**config.mk**
```make
export PLATFORM = ihp-sg13g2
export DESIGN_NAME = sipo_deser_flat
export DESIGN_NICKNAME = d
export VERILOG_FILES = /design/src/rtl/sipo_deser_if.sv /design/src/rtl/sipo_deser.sv /design/src/flat_wrapper.sv
export SDC_FILE = /design/constraint.sdc
export NUM_CORES = 1
export LEC_CHECK = 0
export BUFFER_PORTS_ARGS = -buffer_cell sg13g2_buf_2
export CELL_PAD_IN_SITES_DETAIL_PLACEMENT = 1
export CELL_PAD_IN_SITES_GLOBAL_PLACEMENT = 1
export CORE_MARGIN = 20
export CORE_UTILIZATION = 25
export DETAILED_ROUTE_END_ITERATION = 12
export PLACE_DENSITY = 0.5
export SLEW_MARGIN = 30
export SYNTH_ARGS = -nofsm -noshare
export SYNTH_HDL_FRONTEND = slang
export SYNTH_SLANG_ARGS = --single-unit
```
**constraint.sdc**
```tcl
create_clock -name clk -period 2.6 [get_ports clk]
set_clock_uncertainty 0.15 [all_clocks]
set_input_delay 0.26 -clock clk [delete_from_list [all_inputs] [get_ports clk]]
set_output_delay 0.26 -clock clk [all_outputs]
set_load 0.1 [all_outputs]
```
**src/rtl/sipo_deser_if.sv**
```systemverilog
// sipo_deser_if
//   Bundles the serial-side strobes and the word-side handshake of the
//   deserializer so they travel together between producer, block and consumer.
//
//   Signals:
//     sin, sen   serial bit and its sample strobe (MSB of the word first)
//     clr        synchronous abort/clear
//     q_ack      consumer accepts the presented word
//     q, q_valid completed word and its held valid flag
//     busy, cnt  partial-word status and received-bit count
//     overrun    sticky dropped-word flag
//
//   Modports:
//     master  the deserializer itself (drives word side and status)
//     slave   the surrounding logic (drives serial side, clr and q_ack)
interface sipo_deser_if #(
  parameter int SIZE = 4,
  parameter int CNTW = 4
);
  logic            sin;
  logic            sen;
  logic            clr;
  logic            q_ack;
  logic [SIZE-1:0] q;
  logic            q_valid;
  logic            busy;
  logic [CNTW-1:0] cnt;
  logic            overrun;

  modport master (
    input  sin, sen, clr, q_ack,
    output q, q_valid, busy, cnt, overrun
  );

  modport slave (
    output sin, sen, clr, q_ack,
    input  q, q_valid, busy, cnt, overrun
  );
endinterface

```
**src/rtl/sipo_deser.sv**
```systemverilog
// sipo_deser
//   Serial-in/parallel-out receiver matching a left-shifting serializer.
//   Each strobed bit is appended at the LSB; after SIZE strobes the word is
//   presented on q with a held q_valid until acknowledged. A word that
//   completes while the previous one is still unacknowledged is dropped and
//   the sticky overrun flag is raised.
//
//   Ports:
//     clk    rising-edge clock
//     reset  asynchronous active-high reset
//     bus    sipo_deser_if.master: sin, sen, clr, q_ack in;
//            q, q_valid, busy, cnt, overrun out
module sipo_deser #(
  parameter int SIZE = 4,
  parameter int CNTW = 4
) (
  input  logic           clk,
  input  logic           reset,
  sipo_deser_if.master   bus
);

  typedef enum logic {
    IDLE  = 1'b0,
    SHIFT = 1'b1
  } state_t;

  state_t          state;
  logic [SIZE-1:0] sh;
  logic [SIZE-1:0] q_r;
  logic            q_valid_r;
  logic [CNTW-1:0] cnt_r;
  logic            overrun_r;

  logic [SIZE-1:0] word;
  logic            last_bit;

  // The word being completed includes the bit sampled on this very edge.
  assign word     = {sh[SIZE-2:0], bus.sin};
  assign last_bit = (cnt_r == CNTW'(SIZE - 1));

  // Single state process: state is IDLE exactly when cnt is zero, so busy
  // is simply the registered state. clr outranks every strobe and ack.
  always_ff @(posedge clk or posedge reset) begin
    if (reset) begin
      state     <= IDLE;
      sh        <= '0;
      q_r       <= '0;
      q_valid_r <= 1'b0;
      cnt_r     <= '0;
      overrun_r <= 1'b0;
    end else if (bus.clr) begin
      state     <= IDLE;
      sh        <= '0;
      q_valid_r <= 1'b0;
      cnt_r     <= '0;
      overrun_r <= 1'b0;
    end else begin
      if (bus.q_ack && q_valid_r)
        q_valid_r <= 1'b0;
      if (bus.sen) begin
        sh <= word;
        if (last_bit) begin
          state <= IDLE;
          cnt_r <= '0;
          // Accept when the slot is free or being freed on this same edge;
          // otherwise the old word is kept and the new one is lost.
          if (!q_valid_r || bus.q_ack) begin
            q_r       <= word;
            q_valid_r <= 1'b1;
          end else begin
            overrun_r <= 1'b1;
          end
        end else begin
          state <= SHIFT;
          cnt_r <= cnt_r + CNTW'(1);
        end
      end
    end
  end

  assign bus.q       = q_r;
  assign bus.q_valid = q_valid_r;
  assign bus.busy    = (state == SHIFT);
  assign bus.cnt     = cnt_r;
  assign bus.overrun = overrun_r;

endmodule

```
**src/flat_wrapper.sv**
```systemverilog
// flat-port wrapper written by rule: the top's interface ports become plain ports
module sipo_deser_flat 
#(
  parameter int SIZE = 4,
  parameter int CNTW = 4
)
  (clk, reset, bus_sin, bus_sen, bus_clr, bus_q_ack, bus_q, bus_q_valid, bus_busy, bus_cnt, bus_overrun);
  sipo_deser_if #(.SIZE(SIZE), .CNTW(CNTW)) bus_i ();
  input  logic clk;
  input  logic reset;
  input wire logic [$bits(bus_i.sin)-1:0] bus_sin;
  input wire logic [$bits(bus_i.sen)-1:0] bus_sen;
  input wire logic [$bits(bus_i.clr)-1:0] bus_clr;
  input wire logic [$bits(bus_i.q_ack)-1:0] bus_q_ack;
  output wire logic [$bits(bus_i.q)-1:0] bus_q;
  output wire logic [$bits(bus_i.q_valid)-1:0] bus_q_valid;
  output wire logic [$bits(bus_i.busy)-1:0] bus_busy;
  output wire logic [$bits(bus_i.cnt)-1:0] bus_cnt;
  output wire logic [$bits(bus_i.overrun)-1:0] bus_overrun;
  assign bus_i.sin = bus_sin;
  assign bus_i.sen = bus_sen;
  assign bus_i.clr = bus_clr;
  assign bus_i.q_ack = bus_q_ack;
  assign bus_q = bus_i.q;
  assign bus_q_valid = bus_i.q_valid;
  assign bus_busy = bus_i.busy;
  assign bus_cnt = bus_i.cnt;
  assign bus_overrun = bus_i.overrun;
  sipo_deser #(.SIZE(SIZE), .CNTW(CNTW)) u_core (.clk(clk), .reset(reset), .bus(bus_i));
endmodule
```
**ihp-sg13g2_excerpts/config.mk**
```make
# Some lines of ihp-sg13g2/config.mk
# The design's config.mk overrides what is set with ?=.
export DONT_USE_CELLS += \
sg13g2_lgcp_1 \
sg13g2_sighold \
sg13g2_slgcp_1 \
sg13g2_dfrbp_2
export CORE_MARGIN ?= 17.5
export PLACE_DENSITY ?= 0.65
export MIN_ROUTING_LAYER    ?= Metal2
export MAX_ROUTING_LAYER    ?= Metal5
```
**ihp-sg13g2_excerpts/tech.lef**
```lef
# Some lines of ihp-sg13g2/lef/sg13g2_tech.lef
LAYER Metal1
  TYPE ROUTING ;
  DIRECTION HORIZONTAL ;
  PITCH 0.42 ;
  WIDTH 0.16 ;
END Metal1
LAYER Metal2
  TYPE ROUTING ;
  DIRECTION VERTICAL ;
  PITCH 0.48 ;
  WIDTH 0.20 ;
END Metal2
LAYER Metal3
  TYPE ROUTING ;
  DIRECTION HORIZONTAL ;
  PITCH 0.42 ;
  WIDTH 0.20 ;
END Metal3
LAYER Metal4
  TYPE ROUTING ;
  DIRECTION VERTICAL ;
  PITCH 0.48 ;
  WIDTH 0.20 ;
END Metal4
LAYER Metal5
  TYPE ROUTING ;
  DIRECTION HORIZONTAL ;
  PITCH 0.42 ;
  WIDTH 0.20 ;
END Metal5
# Some lines of ihp-sg13g2/lef/sg13g2_stdcell.lef
SITE CoreSite
  CLASS CORE ;
  SIZE 0.48 BY 3.78 ;
END CoreSite
```
**ihp-sg13g2_excerpts/setRC.tcl**
```tcl
# Some lines of ihp-sg13g2/setRC.tcl
# Resistance in kohm and capacitance in pF, per um of wire. Final timing uses extracted values instead.
set_layer_rc -layer Metal2 -resistance 2.53519E-03 -capacitance 1.69121E-04
set_layer_rc -layer Metal3 -resistance 1.54329E-03 -capacitance 1.82832E-04
set_layer_rc -layer Metal4 -resistance 6.31424E-04 -capacitance 1.66454E-04
set_layer_rc -layer Metal5 -resistance 6.84051E-04 -capacitance 8.57431E-05
set_wire_rc -signal -resistance 2.07259E-03 -capacitance 1.73072E-04
set_wire_rc -clock -resistance 2.48603E-03 -capacitance 1.44812E-04
```
**ihp-sg13g2_excerpts/cells.lib**
```liberty
/* Parts of the Liberty data used for synthesis and timing (excerpt, values as in the source).
   Cells: for some kinds of gate, the type with the most total area after synthesis (run 1). It also
   covers part of the worst setup path after layout (run 1). Some of that path's arcs have their
   delay table, in full. Of an arc's conditions, only those that set its delay on the path are kept.
   Other cells, attributes and tables are omitted. */
/* ihp-sg13g2/lib/sg13g2_stdcell_typ_1p20V_25C.lib */
library (sg13g2_stdcell_typ_1p20V_25C) {
  delay_model : table_lookup;
  capacitive_load_unit (1,pf);
  leakage_power_unit : "1pW";
  time_unit : "1ns";
  voltage_unit : "1V";
  nom_temperature : 25;
  nom_voltage : 1.2;
  operating_conditions (sg13g2_stdcell_typ_1p20V_25C) {
    process : 1;
    temperature : 25;
    voltage : 1.2;
  }
  lu_table_template (TIMING_DELAY_7x7ds1) {
    variable_1 : input_net_transition;
    variable_2 : total_output_net_capacitance;
  }
  cell (sg13g2_a21oi_1) {
    area : 9.072;
    cell_leakage_power : 114.477;
    pin (Y) {
      direction : "output";
      function : "!((A1*A2)+B1)";
      max_capacitance : 0.3;
    }
    pin (A1) {
      direction : "input";
      capacitance : 0.00301392;
    }
    pin (A2) {
      direction : "input";
      capacitance : 0.00304949;
    }
    pin (B1) {
      direction : "input";
      capacitance : 0.00287829;
    }
  }
  cell (sg13g2_dfrbpq_1) {
    area : 48.9888;
    cell_leakage_power : 510.516;
    pin (Q) {
      direction : "output";
      function : "IQ";
      max_capacitance : 0.3;
      timing () {
        related_pin : "CLK";
        timing_sense : non_unate;
        timing_type : rising_edge;
        cell_rise (TIMING_DELAY_7x7ds1) {
          index_1 ("0.0186, 0.0966, 0.174, 0.3294, 0.6408, 1.263, 2.5074");
          index_2 ("0.001, 0.0234, 0.039, 0.0648, 0.108, 0.18, 0.3");
          values ( \
            "0.156312, 0.221556, 0.264872, 0.336742, 0.456284, 0.655461, 0.98727", \
            "0.193883, 0.259702, 0.303134, 0.374646, 0.494267, 0.693571, 1.02603", \
            "0.219552, 0.28525, 0.328671, 0.400172, 0.519756, 0.718981, 1.05283", \
            "0.258003, 0.323679, 0.367198, 0.438686, 0.558207, 0.75734, 1.0894", \
            "0.313349, 0.378983, 0.422406, 0.494019, 0.613563, 0.812697, 1.14462", \
            "0.389671, 0.455303, 0.498808, 0.570266, 0.689911, 0.889149, 1.22102", \
            "0.492522, 0.55849, 0.601935, 0.673454, 0.793027, 0.992345, 1.32417" \
          );
        }
      }
    }
    pin (CLK) {
      direction : "input";
      capacitance : 0.00276968;
    }
    pin (D) {
      direction : "input";
      capacitance : 0.00141962;
    }
    pin (RESET_B) {
      direction : "input";
      capacitance : 0.00508666;
    }
    ff (IQ,IQN) {
      clear : "RESET_B'";
      clocked_on : "CLK";
      next_state : "D";
    }
  }
  cell (sg13g2_mux2_1) {
    area : 18.144;
    cell_leakage_power : 246.339;
    pin (X) {
      direction : "output";
      function : "(!S*A0)+(S*A1)";
      max_capacitance : 0.3;
      timing () {
        related_pin : "S";
        timing_sense : negative_unate;
        timing_type : combinational;
        when : "(A0 * !A1)";
        cell_fall (TIMING_DELAY_7x7ds1) {
          index_1 ("0.0186, 0.0966, 0.174, 0.3294, 0.6408, 1.263, 2.5074");
          index_2 ("0.001, 0.0234, 0.039, 0.0648, 0.108, 0.18, 0.3");
          values ( \
            "0.138607, 0.204684, 0.240811, 0.299048, 0.395457, 0.555442, 0.821987", \
            "0.171992, 0.237997, 0.274246, 0.332492, 0.428918, 0.58914, 0.855724", \
            "0.193266, 0.259153, 0.295551, 0.353757, 0.450214, 0.610351, 0.876965", \
            "0.223782, 0.289763, 0.326061, 0.384371, 0.480781, 0.640974, 0.90745", \
            "0.268417, 0.334422, 0.370815, 0.429111, 0.525507, 0.685743, 0.952196", \
            "0.330238, 0.396961, 0.433315, 0.491585, 0.588106, 0.748273, 1.01484", \
            "0.412935, 0.481315, 0.517845, 0.576458, 0.672935, 0.833431, 1.0999" \
          );
        }
      }
    }
    pin (A0) {
      direction : "input";
      capacitance : 0.00278055;
    }
    pin (A1) {
      direction : "input";
      capacitance : 0.00288461;
    }
    pin (S) {
      direction : "input";
      capacitance : 0.00505031;
    }
  }
}
```
Yosys cells after proc, flatten, opt, wreduce, memory -nomap -nowiden
Cells that the tools add are included.
{"block": "totals", "in_bits": 6, "elab_cells": 34, "ff_bits": 14}
{"block": "classes", "bitwise_logic": 1, "n_reduce_logical": 7, "n_eq_ne": 2, "n_addsub": 1, "mux": 17}
{"operator": "$mux 1", "n": 12}
{"operator": "$mux 4", "n": 3}
{"operator": "$mux 3", "n": 2}
{"operator": "$add 4x1->4 const B", "n": 1}
{"operator": "$eq 4x2->1 const B", "n": 1}
{"operator": "$reduce_and 4->1", "n": 1}
{"operator": "$reduce_bool 2->1", "n": 2}
{"operator": "$reduce_and 3->1", "n": 1}
{"operator": "$ne 2x2->1 const B", "n": 1}
{"operator": "$logic_and 1x1->1", "n": 1}
{"operator": "$logic_not 1->1", "n": 1}
{"operator": "$logic_or 1x1->1", "n": 1}
{"operator": "$not 1->1", "n": 1}

Depth between registers and ports, before layout
Gate-level depths: netlist (run 1).
{"block": "depth", "depth_word": 6, "ltp_mapped": 4, "depth_no_buf": 3}

Worst setup path after synthesis (run 1)
OpenSTA, ideal clock, no wires.
{"block": "synth_timing", "kind": "reg2reg", "startpoint": "register u_core.cnt_r[0] (netlist: u_core.bus.cnt[0])", "endpoint": "register u_core.q_r[0] (netlist: u_core.bus.q[0])", "path_slack_ns": 1.145, "setup_ns": 0.126, "period_less_slack_ns": 1.455, "arrival_time_ns": 1.179, "path_stages_with_launch": 4, "path_cell_list": "dfrbpq_1 nand3_1 nor4_2 mux2_1"}
{"block": "synth_via", "elab_chain_cells": 2}
{"item": "start, declared", "line": "sipo_deser.sv:31", "source": "logic [CNTW-1:0] cnt_r;"}
{"item": "start signal, assigned", "line": "sipo_deser.sv:75", "source": "cnt_r <= cnt_r + CNTW'(1);"}
{"item": "$eq 4x2->1", "line": "sipo_deser.sv:39", "source": "assign last_bit = (cnt_r == CNTW'(SIZE - 1));"}
{"item": "$reduce_and 4->1 (no line)"}
{"item": "end signal, assigned", "line": "sipo_deser.sv:68", "source": "q_r <= word;"}
{"item": "end, declared", "line": "sipo_deser.sv:29", "source": "logic [SIZE-1:0] q_r;"}
Every way passes these cells.
A chain may end at the register's enable or synchronous reset.

Worst setup path after layout (run 1)
Same ends and word-level chain as after synthesis.

The excerpt's cells in the synthesized netlist (run 1)
{"cell": "dfrbpq_1", "n": 14, "total_area_um2": 685.8}
{"cell": "mux2_1", "n": 4, "total_area_um2": 72.6}
{"cell": "a21oi_1", "n": 7, "total_area_um2": 63.5}
{"cell": "types not in the excerpt (15)", "n": 32, "total_area_um2": 286.7}
{"cell": "total", "n": 57, "total_area_um2": 1108.6}

Cell delays on the worst setup path of the routed design (run 1)
Extracted parasitics: loads include the wires, and delays are computed at the effective capacitance, not at the whole load.
{"block": "layout_launch", "kind": "reg2reg", "launch_clk_at_ns": 0.1707}
{"cell": "dfrbpq_1", "arc": "CLK to Q", "edges": "rise to rise", "input_wire_delay_ns": 0.0000, "input_slew_ns": 0.0735, "fanout": 5, "output_load_pF": 0.0223, "arc_delay_ns": 0.2451}
{"cell": "nand3_1", "arc": "B to Y", "edges": "rise to fall", "input_wire_delay_ns": 0.0001, "input_slew_ns": 0.0975, "fanout": 3, "output_load_pF": 0.0144, "arc_delay_ns": 0.1653}
{"cell": "nor4_2", "arc": "B to Y", "edges": "fall to rise", "input_wire_delay_ns": 0.0001, "input_slew_ns": 0.1428, "fanout": 4, "output_load_pF": 0.0279, "arc_delay_ns": 0.3054}
{"cell": "mux2_1", "arc": "S to X", "edges": "rise to fall", "input_wire_delay_ns": 0.0001, "input_slew_ns": 0.2846, "fanout": 1, "output_load_pF": 0.0024, "arc_delay_ns": 0.2190}
{"block": "layout_capture", "arrival_time_ns": 1.1059, "required_ns": 2.5168, "path_slack_ns": 1.4109}

==> results.md, run 1 <==
* Layout cell share with drive strength beyond 1 at 26.0%
* Unique cell type count in the Yosys netlist at 18
* Non-filler cells, final at 77
* Final Cycle Share at 45.7%
* Post-CTS Setup Bufs at 0
* Achievable Freq at 841 MHz
* Status: finished clean
* Starting density of the core at 27.7%
* Net Count, Synth at 63
* Metal4 WL at 0 µm
* Slew Limit Fails at 0
* Ports at 17
* Routability Congestion at 0.494
* VDD IR-drop max at 0.00136 V
* Routed via count at 423
* Synth cell count leaders: 14 x dfrbpq_1, 7 x a21oi_1, 5 x inv_1, 5 x nand2_1
* Relative slew slack at 88.6%
* Final WS setup at 1410 ps
* Ant. Diodes at 0
* RSZ-0062 raised after global routing: false
* Total chip power at 424 µW
* Number of sinks on the clock net at 14
* Wl on Metal2 at 993 µm
* FF+latch count, synth at 14
* # resized after CTS at 0
* Final setup viols at 0
* Post-DR wirelength/cell at 25.0 µm
* Largest net degree at the start of global routing at 9
* Metal3 wire length at 934 µm
* Pre-CTS setup slack at 1310 ps
* Overflow after GRT at 0
* Via/cell ratio at 5.49
* First-pass GRT wire length at 3110 µm
* Crit path launch type: flip-flop
* Fin crit period at 1190 ps
* Total GRT Usage at 2.68%
* Setup TNS at 0 ps
* Rows at 16
* Height of the die at 107 µm
* Yosys warning count at 1
* Worst-skew pair later-pin latency at 170 ps
* Synth top area share at 61.9%
* Vias in the first global route at 510
* Cell taking the most area after synthesis: dfrbpq_1
* Crit end category: flip-flop
* Num tapcells at 0
* CTS max path bufs at 2
* Arr. time, crit path at 1110 ps
* Area growth syn-to-layout at 16.0%
* H-tree depth at 1
* DRC viols at 0
* Ys flop type: dfrbpq_1
* Final nets at 85
* I/O Buffers at 16
* Kind of critical path: flip-flop to flip-flop
* DP HPWL at 1540 µm
* Cts hold-fix bufs at 0
* 1st-iter DRT viols at 9
* DR pass1 iterations at 2
* Placed Cells at 74
* Hold Path Depth at 2
* Syn avg cell area at 19.4 µm²
* Core area at 0.00401 mm²
* Die Area at 0.0114 mm²
* Ranking of synthesized cells by area: dfrbpq_1 62%, mux2_1 6.5%, a21oi_1 5.7%
* Post-Synthesis Cells at 57
* Leak Pwr at 167 nW
* Clk root buf: buf_2
* CTS clock-pin slew for the worst setup and hold paths at 70 ps
* Final Hold Viols at 0
* Reg2Reg Depth at 3
* Worst Tran Pin Value at 285 ps
* Worst-path fanout max at 5
* Worst min path class: primary input to flip-flop
* Max-fanout violation count at 0
* Power per Cell Area at 329 mW/mm²
* Die W at 107 µm
* Most numerous cell in the Yosys netlist: dfrbpq_1
* Final WL at 1930 µm
* Hold Slack at 89.7 ps
* CTS tree: built
* Max Cap Viol at 0
* Mapped Area at 0.00111 mm²
* Num CTS Buffers at 3
* Initial antenna violation count at 0
* ANT nets after route at 0
* Register area share after synthesis at 61.9%
* Critical Path RT at 2520 ps
[cell families (layout without fill, tap and decap cells)]
logic type      count (synthesis)  in the layout  share of synthesized area (%)
simple gates                   21             21                           17.7
flops                          14             14                           61.9
compound gates                  9              9                           7.36
buf+inv                         7             27                           3.93
mux                             4              4                           6.55
xor+xnor                        2              2                           2.62
[power breakdown]
group	switching [mW]	internal, mW	total [mW]
clock	0.0402	0.0232	0.0636
sequential	0.00438	0.301	0.305
combinational	0.0411	0.0137	0.0548
total	0.0858	0.338	0.424
[metal layers]
metal,part of all wire [%],global-route usage (%),vias up
Metal1,-,-,243
Metal3,48,4.69,0
Metal4,0,0,0
Metal2,52,6.22,180
Metal5,0,0,-
[metrics by stage]
stage	utilization [%]	area, µm²
floorplan	-	1110
global placement	31.4	1260
detailed placement	31.4	1260
CTS	32.1	1290
global route	32.1	1290
finish	32.1	1290
[placed cells by master (no fill, tap or decap), drive strengths merged, types with 2 or more instances in the layout]
master	Yosys	layout
buf	2	22
nand2b	4	4
nor2	2	2
o21ai	2	2
mux2	4	4
inv	5	5
a21oi	7	7
dfrbpq	14	14
nor2b	2	2
nand3	4	4
nand2	5	5
[path summary, 6_finish.rpt]
| check | startpoint | end | slack [ps] |
|---|---|---|---|
| max | u_core.bus.cnt[0] | u_core.bus.q[0] | 1410 |
| min | bus_clr | u_core.sh[0] | 90 |
| max reg2reg | u_core.bus.cnt[0] | u_core.bus.q[0] | 1410 |
| max in group asynchronous | reset | u_core.sh[2] | 1730 |
| min in group asynchronous | reset | u_core.bus.cnt[0] | 280 |
| min reg2reg | u_core.bus.overrun | u_core.bus.overrun | 150 |
[worst max-delay path, stage by stage (launching register included)]
cell and delay (ps):
dfrbpq_1 250, nand3_1 170, nor4_2 310, mux2_1 220
[registers in the layout, indices dropped and copies added (netlist names)]
| name | cells |
|---|---|
| u_core.bus.busy | 1 |
| u_core.bus.cnt | 4 |
| u_core.bus.overrun | 1 |
| u_core.bus.q | 4 |
| u_core.bus.q_valid | 1 |
| u_core.sh | 3 |
[cell type report]
| cell class | count | area [µm²] |
|---|---|---|
| fill | 298 | 2720 |
| clock buffer | 3 | 27.2 |
| timing repair buffer | 19 | 167 |
| sequential | 14 | 686 |
| inverter | 5 | 27.2 |
| multi-input combinational | 36 | 379 |
Note: power is estimated with default switching activity, not from simulation.
==> run 2: changes to the inputs <==
- PLACE_DENSITY: 0.5 -> 0.52
- clock period: 2.6 -> 1.03 ns (I/O delays scaled with it)
==> results.md, run 2 (synthesis gave the netlist of run 1 again) <==
* Status: finished clean
* Height of the die at 107 µm (unchanged)
* CTS clock-pin slew for the worst setup and hold paths at 80 ps (about the same)
* Routability Congestion at 0.484 (-2.0%)
* Die Area at 0.0114 mm² (unchanged)
* Worst min path class: primary input to flip-flop
* Initial antenna violation count at 0 (unchanged)
* Placed Cells at 79 (+6.8%)
* Final WL at 2110 µm (+9.4%)
* Ports at 17 (unchanged)
* DP HPWL at 1640 µm (+6.2%)
* Fin crit period at 997 ps (-193 ps)
* Hold path start: bus_sen
* Total chip power at 1.11 mW (+160%)
* Most frequent cells in the layout: 22 x buf_2, 9 x dfrbpq_1, 7 x a21oi_1, 7 x buf_1
* Die W at 107 µm (unchanged)
* Non-filler cells, final at 89 (+16%)
* Metal3 wire length at 874 µm (-6.4%)
* Num CTS Buffers at 3 (unchanged)
* Relative slew slack at 91.4% (+2.8 points)
* Max Cap Viol at 0 (unchanged)
* Routed via count at 472 (+12%)
* Kind of critical path: flip-flop to flip-flop
* Overflow after GRT at 0 (unchanged)
* Fillers at 296 (-0.67%)
* Rows at 16 (unchanged)
* Critical R2R Capture: u_core.bus.q[1]
* Final setup viols at 0 (unchanged)
* Top Layer Used: Metal4
* Largest net degree at the start of global routing at 9 (unchanged)
* Final Cycle Share at 96.8% (+51 points)
* Critical path cell sequence: or2_1, nor4_2, buf_2, mux2_1
* CP max stage cell: dfrbpq_2
* CP Launch Point: u_core.bus.cnt[3]
* Via/cell ratio at 5.30 (-3.5%)
* Critical Path RT at 950 ps (-1570 ps)
* CTS max path bufs at 2 (unchanged)
* RSZ-0062 raised after global routing: true
* Leak Pwr at 157 nW (-5.6%)
* Crit path launch type: flip-flop
* 1st-iter DRT viols at 14 (+5)
* Hold Slack at 34.7 ps (-54.9 ps)
* DR pass1 iterations at 2 (unchanged)
* Ant. Diodes at 0 (unchanged)
* Power per Cell Area at 769 mW/mm² (+130%)
* Wl on Metal2 at 1230 µm (+24%)
* Post-DR wirelength/cell at 23.7 µm (-5.4%)
* Setup TNS at 0 ps (unchanged)
* Area growth syn-to-layout at 30.0%
* Clk root buf: buf_2
* Starting density of the core at 27.7% (unchanged)
* CP Capture Point: u_core.bus.q[1]
* ANT nets after route at 0 (unchanged)
* Final Hold Viols at 0 (unchanged)
* First-pass GRT wire length at 3530 µm (+13%)
* Multi-input gate area at 379 µm² (unchanged)
* Slew Limit Fails at 0 (unchanged)
* Core area at 0.00401 mm² (unchanged)
* Core Util, Final at 36.0% (+3.8 points)
* Worst-skew pair later-pin latency at 170 ps (about the same)
* Vias in the first global route at 561 (+10%)
* Metal4 WL at 6 µm (+6 µm)
* Arr. time, crit path at 920 ps (-190 ps)
* Achievable Freq at 1000 MHz (+19%)
* Number of sinks on the clock net at 14 (unchanged)
* Num tapcells at 0 (unchanged)
* Final nets at 96 (+13%)
* CP peak stage delay at 200 ps (-110 ps)
* H-tree depth at 1 (unchanged)
* I/O Buffers at 16 (unchanged)
* VDD IR-drop max at 0.00211 V (+55%)
* Register Area at 695 µm² (+1.3%)
* CTS tree: built
* R2R Path Start: u_core.bus.cnt[3]
* Reg2Reg Depth at 4 (+1)
* R2r setup slk at 30 ps (-1380 ps)
* Total GRT Usage at 2.96% (+0.28 points)
* DRC viols at 0 (unchanged)
* Hold Path Depth at 4 (+2)
* Layout cell share with drive strength beyond 1 at 33.7% (+7.7 points)
* Most common cell after layout, fill and taps aside: buf_2
* Max-fanout violation count at 0 (unchanged)
* Worst Tran Pin Value at 216 ps (-69.0 ps)
* Crit end category: flip-flop
* Worst-path fanout max at 4 (-1)
run 2: cell count changes in the layout (fill, tap and decap cells not counted):
cell	delta
and3_1	-1
and3_2	+1
buf_1	+4
buf_2	+3
buf_8	+1
dfrbpq_1	-5
dfrbpq_2	+5
dlygate4sd3_1	+4
run 2: worst max-delay path: cells and delay by family, from the launching register on:
kind / cells / cell delay (ps)
AND/OR/NAND/NOR: 2 / 240
multiplexers: 1 / 170
flip-flops: 1 / 200
buffers and inverters: 1 / 130
run 2: report_power, final:
group	internal, mW	switching [mW]	total, mW
combinational	0.0508	0.111	0.161
sequential	0.761	0.00832	0.770
clock	0.0695	0.107	0.176
run 2: timing repair:
item	CTS	global route
resized for setup	0	3
endpoints found under the hold margin	5	0
hold buffers	4	0
endpoints found under the setup margin	4	8
setup buffers	2	0
pin swaps	1	5
run 2: how the worst min path moves through the flow:
stage / end
after global routing: u_core.bus.cnt[1]
after global placement: u_core.bus.overrun
after detailed placement: u_core.bus.overrun
after floorplan: u_core.sh[0]
after CTS: u_core.bus.cnt[1]
final: u_core.bus.cnt[1]
run 2: layer usage:
metal	vias up	track usage [%]
Metal4	0	0
Metal5	-	0
Metal2	204	7.84
Metal1	266	-
Metal3	2	4.46
run 2: final cells by class:
class / instances / area share (%)
clock buffer: 4 / 2.39
inverter: 5 / 1.89
multi-input combinational: 36 / 26.3
sequential: 14 / 48.2
timing repair buffer: 30 / 21.2
run 2: through the flow:
step,cell area (µm²),setup slack (ps)
after floorplan,1120,-180
after global placement,1320,-33.7
after detailed placement,1320,-38.9
after CTS,1440,-2.23
after global routing,1440,-2.57
final,1440,33.5
==> run 3: changes to the inputs <==
- PLACE_DENSITY: 0.52 -> 0.66
==> results.md, run 3 (synthesis gave the netlist of run 1 again) <==
* Status: finished clean
* Initial antenna violation count at 0 (unchanged)
* Area growth syn-to-layout at 27.2%
* Final Hold Viols at 0 (unchanged)
* Final nets at 95 (-1.0%)
* CTS tree: built
* Via/cell ratio at 5.56 (+4.8%)
* Leak Pwr at 159 nW (+1.2%)
* Metal4 WL at 3 µm (-50%)
* CP Launch Point: u_core.bus.cnt[1]
* Routability Congestion at 0.468 (-3.3%)
* Total GRT Usage at 2.95% (-0.019 points)
* DR pass1 iterations at 4 (+2)
* 1st-iter DRT viols at 26 (+12)
* Ant. Diodes at 0 (unchanged)
* Relative slew slack at 91.4% (about the same)
* Worst Tran Pin Value at 217 ps (+1.01 ps)
* Ports at 17 (unchanged)
* Slew Limit Fails at 0 (unchanged)
* R2r setup slk at 40 ps (about the same)
* Worst-skew pair later-pin latency at 190 ps (+20 ps)
* I/O Buffers at 16 (unchanged)
* Starting density of the core at 27.7% (unchanged)
* Power per Cell Area at 789 mW/mm² (+2.6%)
* Largest net degree at the start of global routing at 9 (unchanged)
* Crit path launch type: flip-flop
* Core area at 0.00401 mm² (unchanged)
* H-tree depth at 1 (unchanged)
* Final setup viols at 0 (unchanged)
* Arr. time, crit path at 920 ps (about the same)
* Critical R2R Capture: u_core.bus.q[0]
* Final Cycle Share at 95.7% (-1.1 points)
* Achievable Freq at 1010 MHz (+1.1%)
* Vias in the first global route at 548 (-2.3%)
* DRC viols at 0 (unchanged)
* Final WL at 2160 µm (+2.4%)
* Rows at 16 (unchanged)
* Post-DR wirelength/cell at 24.5 µm (+3.5%)
* Num tapcells at 0 (unchanged)
* Routed via count at 489 (+3.6%)
* CTS clock-pin slew for the worst setup and hold paths at 90 ps (about the same)
* VDD IR-drop max at 0.00239 V (+14%)
* Worst min path class: primary input to async pin
* Kind of critical path: flip-flop to flip-flop
* First-pass GRT wire length at 3480 µm (-1.4%)
* Metal3 wire length at 921 µm (+5.4%)
* Die W at 107 µm (unchanged)
* Layout cell share with drive strength beyond 1 at 34.1% (+0.38 points)
* Number of sinks on the clock net at 14 (unchanged)
* Most common cell after layout, fill and taps aside: buf_2
* Num CTS Buffers at 3 (unchanged)
* Final WS setup at 44.3 ps (+10.9 ps)
* Height of the die at 107 µm (unchanged)
* Most frequent cells in the layout: 23 x buf_2, 9 x dfrbpq_1, 7 x a21oi_1, 7 x buf_1
* Overflow after GRT at 0 (unchanged)
* Critical Path RT at 970 ps (+20 ps)
* ANT nets after route at 0 (unchanged)
* Pre-CTS setup slack at 42.0 ps (+80.9 ps)
* Fin crit period at 986 ps (-10.9 ps)
* RSZ-0062 raised after global routing: true
* Top Layer Used: Metal4
* Clk root buf: buf_2
* Reg2Reg Depth at 4 (unchanged)
* DP HPWL at 1720 µm (+5.4%)
* Wl on Metal2 at 1230 µm (+0.41%)
* Worst-path fanout max at 4 (unchanged)
* CTS max path bufs at 2 (unchanged)
* Crit end category: flip-flop
* Die Area at 0.0114 mm² (unchanged)
* Core Util, Final at 35.2% (-0.77 points)
* Max Cap Viol at 0 (unchanged)
* Max-fanout violation count at 0 (unchanged)
* R2R Path Start: u_core.bus.cnt[1]
## run 3: what timing repair did
item	4_1_cts	5_1_grt
hold buffers	3	0
resized for setup	0	2
setup endpoints to repair	0	9
setup buffers	0	1
endpoints found under the hold margin	4	0
## run 3: worst max-delay path, stage by stage (launching register included)
cell	delay (ps)
dfrbpq_2	210
nand3_1	120
nor4_2	100
buf_2	130
mux2_1	170
## run 3: per-stage QoR
stage	TNS [ps]	power, mW	cell area (µm²)	hold slack, ps	instances
after CTS	0	1.11	1400	19.9	87
after global placement	0	0.934	1320	135	80
after floorplan	-720	0.896	1120	58.8	57
final	0	1.11	1410	10.6	88
after detailed placement	0	0.936	1320	142	80
after global routing	-6.50	1.15	1410	12.0	88
## run 3: worst max path at each step
stage                      endpoint  slack (ps)
global route        u_core.bus.q[0]          -6
CTS                      bus_cnt[0]          20
detailed placement  u_core.bus.q[0]          40
global placement    u_core.bus.q[0]          40
floorplan           u_core.bus.q[0]        -180
finish              u_core.bus.q[0]          40
## run 3: area by class of cell
cell class                 instances  area [µm²]
fill                             292        2600
sequential                        14         695
multi-input combinational         36         379
timing repair buffer              29         274
clock buffer                       4        34.5
inverter                           5        27.2
## run 3: where the power goes
| group | switching (mW) | internal, mW |
|---|---|---|
| clock network | 0.116 | 0.0696 |
| logic | 0.112 | 0.0462 |
| registers | 0.00805 | 0.760 |
## run 3: per-layer routing
metal	vias up	global-route usage (%)
Metal1	261	-
Metal2	226	7.97
Metal3	2	4.29
Metal4	0	0
Metal5	-	0
